$ cat src/rtl/fifo1_rd_packer.sv
`default_nettype none
// ============================================================================
// Module   : fifo1_rd_packer
// Purpose  : Drains bytes from the fifo1 read port and packs them
//            little-endian into WBYTES-lane words on a valid/ready port.
// Revision : 1.0 - initial release
// ============================================================================
module fifo1_rd_packer #(
  parameter int DSIZE  = 8,
  parameter int WBYTES = 4
) (
  input  logic                      rclk,
  input  logic                      rrst,
  input  logic [DSIZE-1:0]          rdata,
  input  logic                      rempty,
  output logic                      rinc,
  input  logic                      flush,
  output logic [DSIZE*WBYTES-1:0]   out_data,
  output logic [$clog2(WBYTES):0]   out_nbytes,
  output logic                      out_valid,
  input  logic                      out_ready,
  output logic [15:0]               word_cnt
);

  localparam int IW = $clog2(WBYTES);
  localparam int NW = IW + 1;
  localparam logic [IW-1:0] c_last_idx = IW'(WBYTES - 1);
  localparam logic [NW-1:0] c_full_nb  = NW'(WBYTES);

  typedef enum logic [0:0] {
    S_FILL = 1'b0,
    S_HOLD = 1'b1
  } state_t;

  state_t                    r_state, w_state_next;
  logic [IW-1:0]             r_idx, w_idx_next;
  logic [DSIZE*WBYTES-1:0]   r_acc, w_acc_next;
  logic [NW-1:0]             r_nbytes, w_nbytes_next;
  logic [15:0]               r_word_cnt, w_word_cnt_next;
  logic                      w_pop;

  // A held word blocks popping unless it is leaving this same cycle.
  assign w_pop = !rrst && !rempty && (r_state == S_FILL || out_ready);
  assign rinc  = w_pop;

  always_comb begin
    w_state_next    = r_state;
    w_idx_next      = r_idx;
    w_acc_next      = r_acc;
    w_nbytes_next   = r_nbytes;
    w_word_cnt_next = r_word_cnt;
    case (r_state)
      S_FILL: begin
        if (w_pop) begin
          w_acc_next[r_idx*DSIZE +: DSIZE] = rdata;
          if (r_idx == c_last_idx) begin
            w_state_next  = S_HOLD;
            w_nbytes_next = c_full_nb;
            w_idx_next    = '0;
          end else if (flush) begin
            w_state_next  = S_HOLD;
            w_nbytes_next = {1'b0, r_idx} + NW'(1);
            w_idx_next    = '0;
          end else begin
            w_idx_next = r_idx + IW'(1);
          end
        end else if (flush && r_idx != '0) begin
          w_state_next  = S_HOLD;
          w_nbytes_next = {1'b0, r_idx};
          w_idx_next    = '0;
        end
      end
      S_HOLD: begin
        if (out_ready) begin
          w_word_cnt_next = r_word_cnt + 16'd1;
          w_acc_next      = '0;
          w_nbytes_next   = '0;
          w_idx_next      = '0;
          w_state_next    = S_FILL;
          // Back-to-back: the byte popped during the transfer starts the next word.
          if (w_pop) begin
            w_acc_next[DSIZE-1:0] = rdata;
            w_idx_next            = IW'(1);
          end
        end
      end
      default: w_state_next = S_FILL;
    endcase
  end

  always_ff @(posedge rclk) begin
    if (rrst) begin
      r_state    <= S_FILL;
      r_idx      <= '0;
      r_acc      <= '0;
      r_nbytes   <= '0;
      r_word_cnt <= '0;
    end else begin
      r_state    <= w_state_next;
      r_idx      <= w_idx_next;
      r_acc      <= w_acc_next;
      r_nbytes   <= w_nbytes_next;
      r_word_cnt <= w_word_cnt_next;
    end
  end

  assign out_data   = r_acc;
  assign out_nbytes = r_nbytes;
  assign out_valid  = (r_state == S_HOLD);
  assign word_cnt   = r_word_cnt;

endmodule
`default_nettype wire

$ cat config.mk
export PLATFORM = ihp-sg13g2
export DESIGN_NAME = fifo1_rd_packer
export DESIGN_NICKNAME = d
export VERILOG_FILES = /design/src/rtl/fifo1_rd_packer.sv
export SDC_FILE = /design/constraint.sdc
export NUM_CORES = 1
export LEC_CHECK = 0
export ABC_CLOCK_PERIOD_IN_PS = 1800
export BUFFER_PORTS_ARGS = -buffer_cell sg13g2_buf_2
export CORE_ASPECT_RATIO = 1.2
export CORE_UTILIZATION = 30
export DETAILED_ROUTE_END_ITERATION = 16
export REMOVE_ABC_BUFFERS = 1
export SLEW_MARGIN = 20
export SYNTH_ARGS = -nofsm -noshare
export SYNTH_HDL_FRONTEND = slang
export SYNTH_SLANG_ARGS = --single-unit
$ cat constraint.sdc
create_clock -name rclk -period 1.8 [get_ports rclk]
set_input_delay 0.09 -clock rclk [delete_from_list [all_inputs] [get_ports rclk]]
set_output_delay 0.09 -clock rclk [all_outputs]
set_load 0.01 [all_outputs]
$ cat ihp-sg13g2_excerpts/config.mk
# Some lines of ihp-sg13g2/config.mk
# A value set with ?= is a default, which the design's own settings replace.
export DONT_USE_CELLS += \
sg13g2_lgcp_1 \
sg13g2_sighold \
sg13g2_slgcp_1 \
sg13g2_dfrbp_2
export CORE_MARGIN ?= 17.5
export PLACE_DENSITY ?= 0.65
export MIN_ROUTING_LAYER    ?= Metal2
export MAX_ROUTING_LAYER    ?= Metal5
$ cat ihp-sg13g2_excerpts/tech.lef
# Some lines of ihp-sg13g2/lef/sg13g2_tech.lef
LAYER Metal2
  TYPE ROUTING ;
  DIRECTION VERTICAL ;
  PITCH 0.48 ;
  WIDTH 0.20 ;
END Metal2
LAYER Metal3
  TYPE ROUTING ;
  DIRECTION HORIZONTAL ;
  PITCH 0.42 ;
  WIDTH 0.20 ;
END Metal3
LAYER Metal4
  TYPE ROUTING ;
  DIRECTION VERTICAL ;
  PITCH 0.48 ;
  WIDTH 0.20 ;
END Metal4
LAYER Metal5
  TYPE ROUTING ;
  DIRECTION HORIZONTAL ;
  PITCH 0.42 ;
  WIDTH 0.20 ;
END Metal5
# Some lines of ihp-sg13g2/lef/sg13g2_stdcell.lef
SITE CoreSite
  CLASS CORE ;
  SIZE 0.48 BY 3.78 ;
END CoreSite
$ cat ihp-sg13g2_excerpts/setRC.tcl
# Some lines of ihp-sg13g2/setRC.tcl
# kohm/um and pF/um, for estimates until the routed wires are extracted.
set_layer_rc -layer Metal2 -resistance 2.53519E-03 -capacitance 1.69121E-04
set_layer_rc -layer Metal3 -resistance 1.54329E-03 -capacitance 1.82832E-04
set_layer_rc -layer Metal4 -resistance 6.31424E-04 -capacitance 1.66454E-04
set_layer_rc -layer Metal5 -resistance 6.84051E-04 -capacitance 8.57431E-05
set_wire_rc -signal -resistance 2.07259E-03 -capacitance 1.73072E-04
set_wire_rc -clock -resistance 2.48603E-03 -capacitance 1.44812E-04
$ cat ihp-sg13g2_excerpts/cells.lib
/* Parts of the Liberty data used for synthesis and timing (excerpt, values as in the source).
   Cells: for some kinds of gate, the type with the most instances after synthesis of the first run.
   It also covers part of the worst setup path after layout of the first run. Delay tables are given
   for some arcs of that path. The other tables are samples, cut to their first index points. Other
   cells, attributes and tables are omitted. */
/* ihp-sg13g2/lib/sg13g2_stdcell_typ_1p20V_25C.lib */
library (sg13g2_stdcell_typ_1p20V_25C) {
  delay_model : table_lookup;
  capacitive_load_unit (1,pf);
  leakage_power_unit : "1pW";
  time_unit : "1ns";
  voltage_unit : "1V";
  nom_temperature : 25;
  nom_voltage : 1.2;
  operating_conditions (sg13g2_stdcell_typ_1p20V_25C) {
    process : 1;
    temperature : 25;
    voltage : 1.2;
  }
  power_lut_template (POWER_7x7ds1) {
    variable_1 : input_transition_time;
    variable_2 : total_output_net_capacitance;
  }
  lu_table_template (TIMING_DELAY_7x7ds1) {
    variable_1 : input_net_transition;
    variable_2 : total_output_net_capacitance;
  }
  power_lut_template (passive_POWER_7x1ds1) {
    variable_1 : input_transition_time;
  }
  cell (sg13g2_a21oi_1) {
    area : 9.072;
    cell_leakage_power : 114.477;
    pin (Y) {
      direction : "output";
      function : "!((A1*A2)+B1)";
      max_capacitance : 0.3;
      timing () {
        related_pin : "A2";
        timing_sense : negative_unate;
        timing_type : combinational;
        cell_rise (TIMING_DELAY_7x7ds1) {
          index_1 ("0.0186, 0.0966, 0.174, 0.3294, 0.6408, 1.263, 2.5074");
          index_2 ("0.001, 0.0234, 0.039, 0.0648, 0.108, 0.18, 0.3");
          values ( \
            "0.0549455, 0.186451, 0.276798, 0.42621, 0.675843, 1.09195, 1.7847", \
            "0.0831245, 0.219637, 0.310125, 0.459486, 0.709508, 1.12567, 1.81979", \
            "0.100136, 0.247476, 0.338835, 0.488364, 0.738427, 1.15533, 1.84734", \
            "0.12236, 0.296557, 0.393826, 0.546295, 0.796906, 1.21322, 1.90683", \
            "0.149599, 0.375366, 0.487611, 0.654506, 0.914106, 1.33362, 2.02739", \
            "0.180584, 0.486707, 0.627909, 0.826543, 1.11728, 1.56075, 2.26428", \
            "0.221985, 0.635455, 0.826465, 1.08257, 1.43728, 1.94731, 2.70578" \
          );
        }
      }
    }
    pin (A1) {
      direction : "input";
      capacitance : 0.00301392;
      rise_capacitance : 0.00298592;
      fall_capacitance : 0.00304192;
    }
    pin (A2) {
      direction : "input";
      capacitance : 0.00304949;
      rise_capacitance : 0.00309582;
      fall_capacitance : 0.00300316;
    }
    pin (B1) {
      direction : "input";
      capacitance : 0.00287829;
      rise_capacitance : 0.0029488;
      fall_capacitance : 0.00280779;
    }
  }
  cell (sg13g2_buf_1) {
    area : 7.2576;
    pin (X) {
      direction : "output";
      function : "A";
      max_capacitance : 0.3;
      timing () {
        related_pin : "A";
        timing_sense : positive_unate;
        timing_type : combinational;
        cell_rise (TIMING_DELAY_7x7ds1) {
          index_1 ("0.0186, 0.0966, 0.174, 0.3294, 0.6408, 1.263, 2.5074");
          index_2 ("0.001, 0.0234, 0.039, 0.0648, 0.108, 0.18, 0.3");
          values ( \
            "0.0497009, 0.115315, 0.158891, 0.230819, 0.350969, 0.551218, 0.884669", \
            "0.0829743, 0.149228, 0.192875, 0.26469, 0.385024, 0.585176, 0.91895", \
            "0.103788, 0.170779, 0.214343, 0.286279, 0.406452, 0.606907, 0.940268", \
            "0.132908, 0.202704, 0.246186, 0.317797, 0.437829, 0.63809, 0.971759", \
            "0.172056, 0.249008, 0.292117, 0.363637, 0.483223, 0.683356, 1.01661", \
            "0.224761, 0.315172, 0.358203, 0.429152, 0.5489, 0.747993, 1.08054", \
            "0.295565, 0.406667, 0.45348, 0.525325, 0.64542, 0.845755, 1.1786" \
          );
        }
      }
    }
    pin (A) {
      direction : "input";
      capacitance : 0.00226339;
      rise_capacitance : 0.00229273;
      fall_capacitance : 0.00223405;
    }
  }
  cell (sg13g2_dfrbpq_1) {
    area : 48.9888;
    cell_leakage_power : 510.516;
    pin (Q) {
      direction : "output";
      function : "IQ";
      max_capacitance : 0.3;
      timing () {
        related_pin : "CLK";
        timing_sense : non_unate;
        timing_type : rising_edge;
        cell_rise (TIMING_DELAY_7x7ds1) {
          index_1 ("0.0186, 0.0966, 0.174, 0.3294, 0.6408, 1.263, 2.5074");
          index_2 ("0.001, 0.0234, 0.039, 0.0648, 0.108, 0.18, 0.3");
          values ( \
            "0.156312, 0.221556, 0.264872, 0.336742, 0.456284, 0.655461, 0.98727", \
            "0.193883, 0.259702, 0.303134, 0.374646, 0.494267, 0.693571, 1.02603", \
            "0.219552, 0.28525, 0.328671, 0.400172, 0.519756, 0.718981, 1.05283", \
            "0.258003, 0.323679, 0.367198, 0.438686, 0.558207, 0.75734, 1.0894", \
            "0.313349, 0.378983, 0.422406, 0.494019, 0.613563, 0.812697, 1.14462", \
            "0.389671, 0.455303, 0.498808, 0.570266, 0.689911, 0.889149, 1.22102", \
            "0.492522, 0.55849, 0.601935, 0.673454, 0.793027, 0.992345, 1.32417" \
          );
        }
      }
    }
    pin (CLK) {
      direction : "input";
      capacitance : 0.00276968;
      rise_capacitance : 0.00296935;
      fall_capacitance : 0.00253673;
      internal_power () {
        rise_power (passive_POWER_7x1ds1) {
          index_1 ("0.0186, 0.0966");
          values ( \
            "0.0110468, 0.0106605" \
          );
        }
      }
    }
    pin (D) {
      direction : "input";
      capacitance : 0.00141962;
      rise_capacitance : 0.00140953;
      fall_capacitance : 0.00142972;
    }
    pin (RESET_B) {
      direction : "input";
      capacitance : 0.00508666;
      rise_capacitance : 0.00509659;
      fall_capacitance : 0.00507838;
    }
    ff (IQ,IQN) {
      clear : "RESET_B'";
      clocked_on : "CLK";
      next_state : "D";
    }
  }
  cell (sg13g2_nand3_1) {
    area : 9.072;
    cell_leakage_power : 87.1848;
    pin (Y) {
      direction : "output";
      function : "!(A*B*C)";
      max_capacitance : 0.3;
      internal_power () {
        related_pin : "C";
        rise_power (POWER_7x7ds1) {
          index_1 ("0.0186, 0.0966");
          index_2 ("0.001, 0.0234");
          values ( \
            "0.00232837, 0.00234017", \
            "0.00211818, 0.00223454" \
          );
        }
      }
    }
    pin (A) {
      direction : "input";
      capacitance : 0.00287977;
      rise_capacitance : 0.00291574;
      fall_capacitance : 0.0028438;
    }
    pin (B) {
      direction : "input";
      capacitance : 0.00300949;
      rise_capacitance : 0.00311491;
      fall_capacitance : 0.00290407;
    }
    pin (C) {
      direction : "input";
      capacitance : 0.00297917;
      rise_capacitance : 0.00310025;
      fall_capacitance : 0.00285809;
    }
  }
}
== Use of the excerpt's cells after synthesis of the first run ==
Instances and area
  dfrbpq_1: count 54, area of all instances 2645.4 um2
  nand3_1: count 51, area of all instances 462.7 um2
  a21oi_1: count 41, area of all instances 372.0 um2
  buf_1: count 23, area of all instances 166.9 um2
  types not in the excerpt (24): count 133, area of all instances 1391.6 um2
  all cells: count 302, area of all instances 5038.6 um2

== Worst setup path after layout of the first run, arc by arc ==
Loads are pin plus wire capacitance. Wire resistance can move a delay away from a plain table lookup.
Launch
  path kind: reg-to-reg
  clock arrival at the launching flip-flop: 0.1730 ns
Arcs
  dfrbpq_1: pins CLK->Q, edge in and out rise->rise, wire delay to the input 0.0000 ns, slew at the input 0.0308 ns, load 0.0193 pF, cell delay 0.2156 ns, output arrival 0.3885 ns
  buf_1: pins A->X, edge in and out rise->rise, wire delay to the input 0.0001 ns, slew at the input 0.0860 ns, load 0.0311 pF, cell delay 0.1659 ns, output arrival 0.5546 ns
  nand2_1: pins B->Y, edge in and out rise->fall, wire delay to the input 0.0003 ns, slew at the input 0.1326 ns, load 0.0325 pF, cell delay 0.2176 ns, output arrival 0.7725 ns
  buf_1: pins A->X, edge in and out fall->fall, wire delay to the input 0.0008 ns, slew at the input 0.1957 ns, load 0.0319 pF, cell delay 0.1866 ns, output arrival 0.9598 ns
  buf_1: pins A->X, edge in and out fall->fall, wire delay to the input 0.0006 ns, slew at the input 0.1058 ns, load 0.0324 pF, cell delay 0.1644 ns, output arrival 1.1248 ns
  a21o_1: pins A1->X, edge in and out fall->fall, wire delay to the input 0.0005 ns, slew at the input 0.1061 ns, load 0.0048 pF, cell delay 0.1352 ns, output arrival 1.2605 ns
  a21oi_1: pins A2->Y, edge in and out fall->rise, wire delay to the input 0.0000 ns, slew at the input 0.0324 ns, load 0.0038 pF, cell delay 0.0762 ns, output arrival 1.3368 ns
At the end point
  arrival time: 1.3368 ns
  required time: 1.8463 ns
  path slack: 0.5095 ns

==> metrics.yaml, run 1 <==
outcome:
  status: "completed"
floorplan:
  nWellTaps: 0
  die_area_um2: 27100
  io_pins: 66
  start_util_pct: 30.6
  die_w_um: 153
  die_y_um: 177
  rows: 37
  coreArea_um2: 16400
place:
  place.gp.congestion: 0.496
  dp.cells: 420
  dp_hpwl_um: 8390
  placed_area_um2: 5990
  portBuffers: 65
final_layout:
  nets: 444
  final_area_um2: 6220
  area_delta_synth_final_pct: 23.4
  fillers: 1051
  multiInputGateArea_um2: 2140
  fin_cells: 431
  seq_area_um2: 2650
  drive_above_1_share_pct: 17.9
  antennaDiodeCount: 0
  final_util_pct: 37.8
drt:
  routed_via_density: 5.55
  ant_nets: 0
  vias: 2392
  drcViolationCount: 0
  routed_wl_um: 10600
  drt_first_pass_iters: 4
  avgRoutedWirePerCell_um: 24.7
  drt_iter0_markers: 76
worst_hold_path:
  holdPathStages: 3
  min_path_type: "in2reg"
critical_path:
  cp.required_ps: 1850
  crit_type: "reg2reg"
  crit_top_cell: "buf_1"
  r2r_slack_ps: 510
  reg2reg_depth: 6
  crit_slowest_cell: "dfrbpq_1"
  path_cells: "buf_1, nand2_1, buf_1, buf_1, a21o_1, a21oi_1"
  end_kind: "register"
  crit_arrival_ps: 1340
  critPathMaxStageDelay_ps: 220
  critPathMaxFanout: 8
  start_kind: "register"
pwr:
  peakVddDrop_mv: 8.63
  leakage_nw: 661
  cellPowerDensity_nw_per_um2: 393
synth:
  avgSynthCellArea_um2: 16.7
  ys_warn_count: 1
  synthesis.area_um2: 5040
  synth_mux_area_share_pct: 1.44
  ys_seq_elements: 54
  postSynthCellCount: 302
  synth-compound-area-share_pct: 13.8
  yosys.area_share.simple_pct: 23.4
  synth_comb_area_leader: "simple AND/OR/NAND/NOR gates"
  ys_seq_area_share_pct: 52.5
  synth_cell_types: 28
  synth_xor_xnor_area_share_pct: 3.75
timing:
  timing.hold.ws_ps: 144
  min_period_ps: 1290
  slew_viol_final: 0
  rsz0062_at_grt: "false"
  finalHoldViolations: 0
  slew_headroom_pct: 83.7
  clock_skew_ps: 2.54
  period_share_pct: 71.7
  tns_ps: 0
  setup_viol: 0
  drv_fanout: 0
  worst_pin_slew_ps: 408
  fmax_ghz: 0.775
clock_network:
  ctsHoldBuffers: 0
  cts_buffer_depth: 2
  cts_tree: "built"
  clock_sinks: 54
  cts_buffers: 9
  cts_resized: 0
  clk_pin_slew_worst_paths_ps: 30
  post-cts-setup-buffers: 0
  ctsHtreeMaxLevel: 3
  worstSkewPairLatency_ps: 170
  cts_root_buffer: "buf_8"
grt:
  antenna_found_initial: 0
  grt_pass1_wl_um: 16700
  grt_max_degree: 9
  track_usage_pct: 5.50
  grt_overflow: 0
  grt_pass1_vias: 2550
flow_run:
  maxCapViolations: 0
==> per-layer routing <==
layer,wire [um],part of all wire [%],GRT usage [%],vias up
Metal2,5770,54,13.9,1053
Metal4,122,1.1,0,4
Metal1,-,-,-,1298
Metal5,8,0.075,0,-
Metal3,4750,45,8.71,37
==> state kept, by name (all words and copies together) (netlist names) <==
register,cells
word_cnt,16
out_nbytes,3
out_valid,1
out_data,32
r_idx,2
==> worst paths after layout <==
kind	from	endpoint
max reg2reg	out_valid$_SDFF_PP0_	out_data[13]$_SDFFE_PP0P_
min reg2reg	out_data[6]$_SDFFE_PP0P_	out_data[6]$_SDFFE_PP0P_
min	rdata[1]	out_data[25]$_SDFFE_PP0P_
max	out_valid$_SDFF_PP0_	out_data[13]$_SDFFE_PP0P_
==> power by group <==
group	switching [W]	internal, W	total [W]
Combinational	0.0000898	0.0000391	0.000129
Clock	0.000291	0.000372	0.000663
Sequential	0.00000696	0.00164	0.00165
==> layout make-up <==
cell class              instances  share of cell area (%)
inverters                       9                   0.788
flip-flops and latches         54                    42.5
repair buffers                 90                    12.4
clock inverters                 2                   0.175
tie cells                      54                    6.30
clock buffers                   9                    3.41
multi-input cells             213                    34.4
==> synthesized netlist by cell type <==
library cell   n  area share [%]
o21ai_1        8             1.4
and2_1         4            0.72
inv_1          9            0.97
or2_1          4            0.72
nor2b_1        3            0.54
nor2_1        22             3.2
nand3_1       51             9.2
mux2_1         4             1.4
or4_1          1            0.29
a21oi_1       41             7.4
a22oi_1        1            0.22
buf_2          1            0.18
nand4_1        5             1.1
buf_8          1            0.47
or3_1          3            0.76
a21o_1        19             4.8
nand2_1       16             2.3
tiehi          1            0.14
xnor2_1        8             2.3
nor4_1         1            0.22
and4_1         1            0.29
nand3b_1      10             2.5
nor2_2         1            0.22
xor2_1         5             1.4
nor4_2         2            0.86
dfrbpq_1      54              53
nor3_1         3            0.54
buf_1         23             3.3
==> cells in the final DEF (no fill, tap or decap) <==
master	count
a21oi_1	41
xnor2_1	8
or4_1	1
buf_8	9
mux2_1	4
nor2b_1	3
nand3b_1	10
and4_1	1
o21ai_1	8
nand3_1	51
nor4_1	1
a22oi_1	1
nand4_1	5
buf_1	25
a21o_1	19
nand2_1	16
or2_1	4
tiehi	54
dfrbpq_1	54
nor2_2	1
and2_1	4
xor2_1	5
inv_1	11
or3_1	3
nor4_2	2
nor3_1	3
buf_2	65
nor2_1	22
==> metrics by stage <==
step	setup WS [ps]	power (W)
6_report	509	0.00244
5_1_grt	376	0.00252
4_1_cts	505	0.00246
3_5_place_dp	519	0.00180
3_3_place_gp	582	0.00179
2_1_floorplan	264	0.00173
==> cells by family (layout without fill, tap and decap cells) <==
group / count (synthesis) / in the layout
buffers and inverters: 34 / 110
other: 1 / 54
flip-flops: 54 / 54
AND/OR/NAND/NOR: 127 / 127
AO/OA/AOI/OAI: 69 / 69
XOR/XNOR: 13 / 13
multiplexers: 4 / 4
==> critical path: cells and delay by family (launching register included) <==
kind | cells | cell delay (ps)
AO/OA/AOI/OAI | 2 | 220
buffers and inverters | 3 | 520
flip-flops | 1 | 220
AND/OR/NAND/NOR | 1 | 220
Note: power is estimated with default switching activity, not from simulation.
==> run 2: changes to the inputs <==
ABC_CLOCK_PERIOD_IN_PS = 1100   (was 1800)
clock period = 1.1 ns   (was 1.8 ns; I/O delays follow)
==> metrics.yaml, run 2 (same netlist as run 1, synthesis figures left out) <==
final_layout:
  fillers: 1064  # was 1,051
  seq_area_um2: 2650  # about the same
  largest_reg_flops: 32  # unchanged
  final_common_cell: "buf_2"  # unchanged
  final_cell_mix: "buf_2, tiehi, dfrbpq_1"  # was buf_2, dfrbpq_1, tiehi
  nets: 463  # was 444
  drive_above_1_share_pct: 21.3  # was 17.9%
  antennaDiodeCount: 0  # unchanged
  area_delta_synth_final_pct: 26.9  # was 23.4%
  final_area_um2: 6390  # was 6220 um2
  fin_cells: 450  # was 431
  multiInputGateArea_um2: 2150  # was 2140 um2
floorplan:
  rows: 37  # unchanged
  coreArea_um2: 16400  # unchanged
  start_util_pct: 30.6  # unchanged
  nWellTaps: 0  # unchanged
  die_w_um: 153  # unchanged
  die_y_um: 177  # unchanged
  io_pins: 66  # unchanged
  die_area_um2: 27100  # unchanged
critical_path:
  crit_type: "reg2reg"  # unchanged
  end_kind: "register"  # unchanged
  crit_arrival_ps: 1090  # was 1340 ps
  critPathMaxFanout: 6  # was 8
  cp.required_ps: 1150  # was 1850 ps
  start_kind: "register"  # unchanged
grt:
  grt_max_degree: 9  # unchanged
  grt_pass1_vias: 2550  # unchanged
  antenna_found_initial: 0  # unchanged
  track_usage_pct: 5.44  # was 5.50%
  grt_overflow: 0  # unchanged
  grt_pass1_wl_um: 16400  # was 16,700 um
drt:
  avgRoutedWirePerCell_um: 23.7  # was 24.7 um
  ant_nets: 0  # unchanged
  vias: 2435  # was 2,392
  routed_wl_um: 10700  # was 10,600 um
  routed_via_density: 5.41  # was 5.55
  drcViolationCount: 0  # unchanged
  drt_iter0_markers: 87  # was 76
  drt_first_pass_iters: 4  # unchanged
timing:
  fmax_ghz: 0.963  # was 0.775 GHz
  period_share_pct: 94.4  # was 71.7%
  rsz0062_at_grt: "false"  # unchanged
  slew_viol_final: 0  # unchanged
  clock_skew_ps: 4.00  # was 2.54 ps
  slew_headroom_pct: 91.7  # was 83.7%
  min_period_ps: 1040  # was 1290 ps
  setup_viol: 0  # unchanged
  worst_pin_slew_ps: 208  # was 408 ps
  drv_fanout: 0  # unchanged
  finalHoldViolations: 0  # unchanged
place:
  dp.cells: 437  # was 420
  place.gp.congestion: 0.505  # was 0.496
  dp_hpwl_um: 8480  # was 8390 um
  placed_area_um2: 6140  # was 5990 um2
  portBuffers: 65  # unchanged
pwr:
  total_power_w: 0.00400  # was 0.00244 W
  leakage_nw: 650  # was 661 nW
  peakVddDrop_mv: 8.79  # was 8.63 mV
  cellPowerDensity_nw_per_um2: 626  # was 393 nW/um2
clock_network:
  worstSkewPairLatency_ps: 180  # was 170 ps
  ctsHoldBuffers: 0  # unchanged
  ctsHtreeMaxLevel: 3  # unchanged
  clk_pin_slew_worst_paths_ps: 30  # about the same
  cts_root_buffer: "buf_8"  # unchanged
  cts_buffers: 9  # unchanged
  cts_tree: "built"  # unchanged
  clock_sinks: 54  # unchanged
  cts_buffer_depth: 2  # unchanged
worst_hold_path:
  min_path_type: "in2reg"  # unchanged
outcome:
  status: "completed"  # unchanged
flow_run:
  maxCapViolations: 0  # unchanged
run 2: changes by cell type in the layout (fill, tap and decap cells not counted), sizes merged:
cell,previous run,this run
buf,99,118
run 2: metal layers:
metal,vias up,global-route usage [%],wire length (um)
Metal1,1344,-,-
Metal2,1076,13.4,5720
Metal3,15,8.89,4850
Metal4,0,0,105
Metal5,-,0,0
run 2: repair_timing:
| action | 4_1_cts | 5_1_grt |
|---|---|---|
| setup buffers | 0 | 2 |
| resized for setup | 1 | 8 |
| hold endpoints to repair | 0 | 0 |
| setup endpoints to repair | 2 | 33 |
| pin swaps | 0 | 6 |
run 2: area by class of cell:
cell class	count	area share [%]
Clock buffer	9	3.32
Clock inverter	2	0.170
Tie cell	54	6.13
Multi-Input combinational cell	213	33.6
Timing Repair Buffer	109	14.6
Inverter	9	0.795
Sequential cell	54	41.4
run 2: where the power goes:
part	switching (W)	internal, W	total (W)
Clock	0.000468	0.000608	0.00108
Combinational	0.000148	0.0000705	0.000219
Sequential	0.0000123	0.00269	0.00270
run 2: final timing paths:
| path | from | endpoint | slack, ps | cells past startpoint |
|---|---|---|---|---|
| worst min-delay path | rrst | out_valid$_SDFF_PP0_ | 30 | 2 |
| worst min register to register | out_data[6]$_SDFFE_PP0P_ | out_data[6]$_SDFFE_PP0P_ | 290 | 2 |
| worst max register to register | word_cnt[4]$_SDFFE_PP0P_ | word_cnt[12]$_SDFFE_PP0P_ | 60 | 5 |
| worst max-delay path | word_cnt[4]$_SDFFE_PP0P_ | word_cnt[12]$_SDFFE_PP0P_ | 60 | 5 |
run 2: worst max-delay path: stages, from the launching register on:
cell and delay [ps]:
dfrbpq_1 220, nand4_1 130, buf_2 140, or3_1 210, or3_1 150, a21oi_1 70
run 2: per-stage QoR:
| step | hold slack [ps] | TNS (ps) | utilization (%) | setup WS, ps |
|---|---|---|---|---|
| floorplan | 108 | -7020 | - | -436 |
| global placement | 223 | 0 | 37.3 | 51.7 |
| detailed placement | 218 | 0 | 37.3 | 18.7 |
| CTS | 20.8 | 0 | 38.7 | 37.5 |
| global route | 25.1 | 0 | 38.9 | 0.188 |
| finish | 28.8 | 0 | 38.9 | 61.8 |
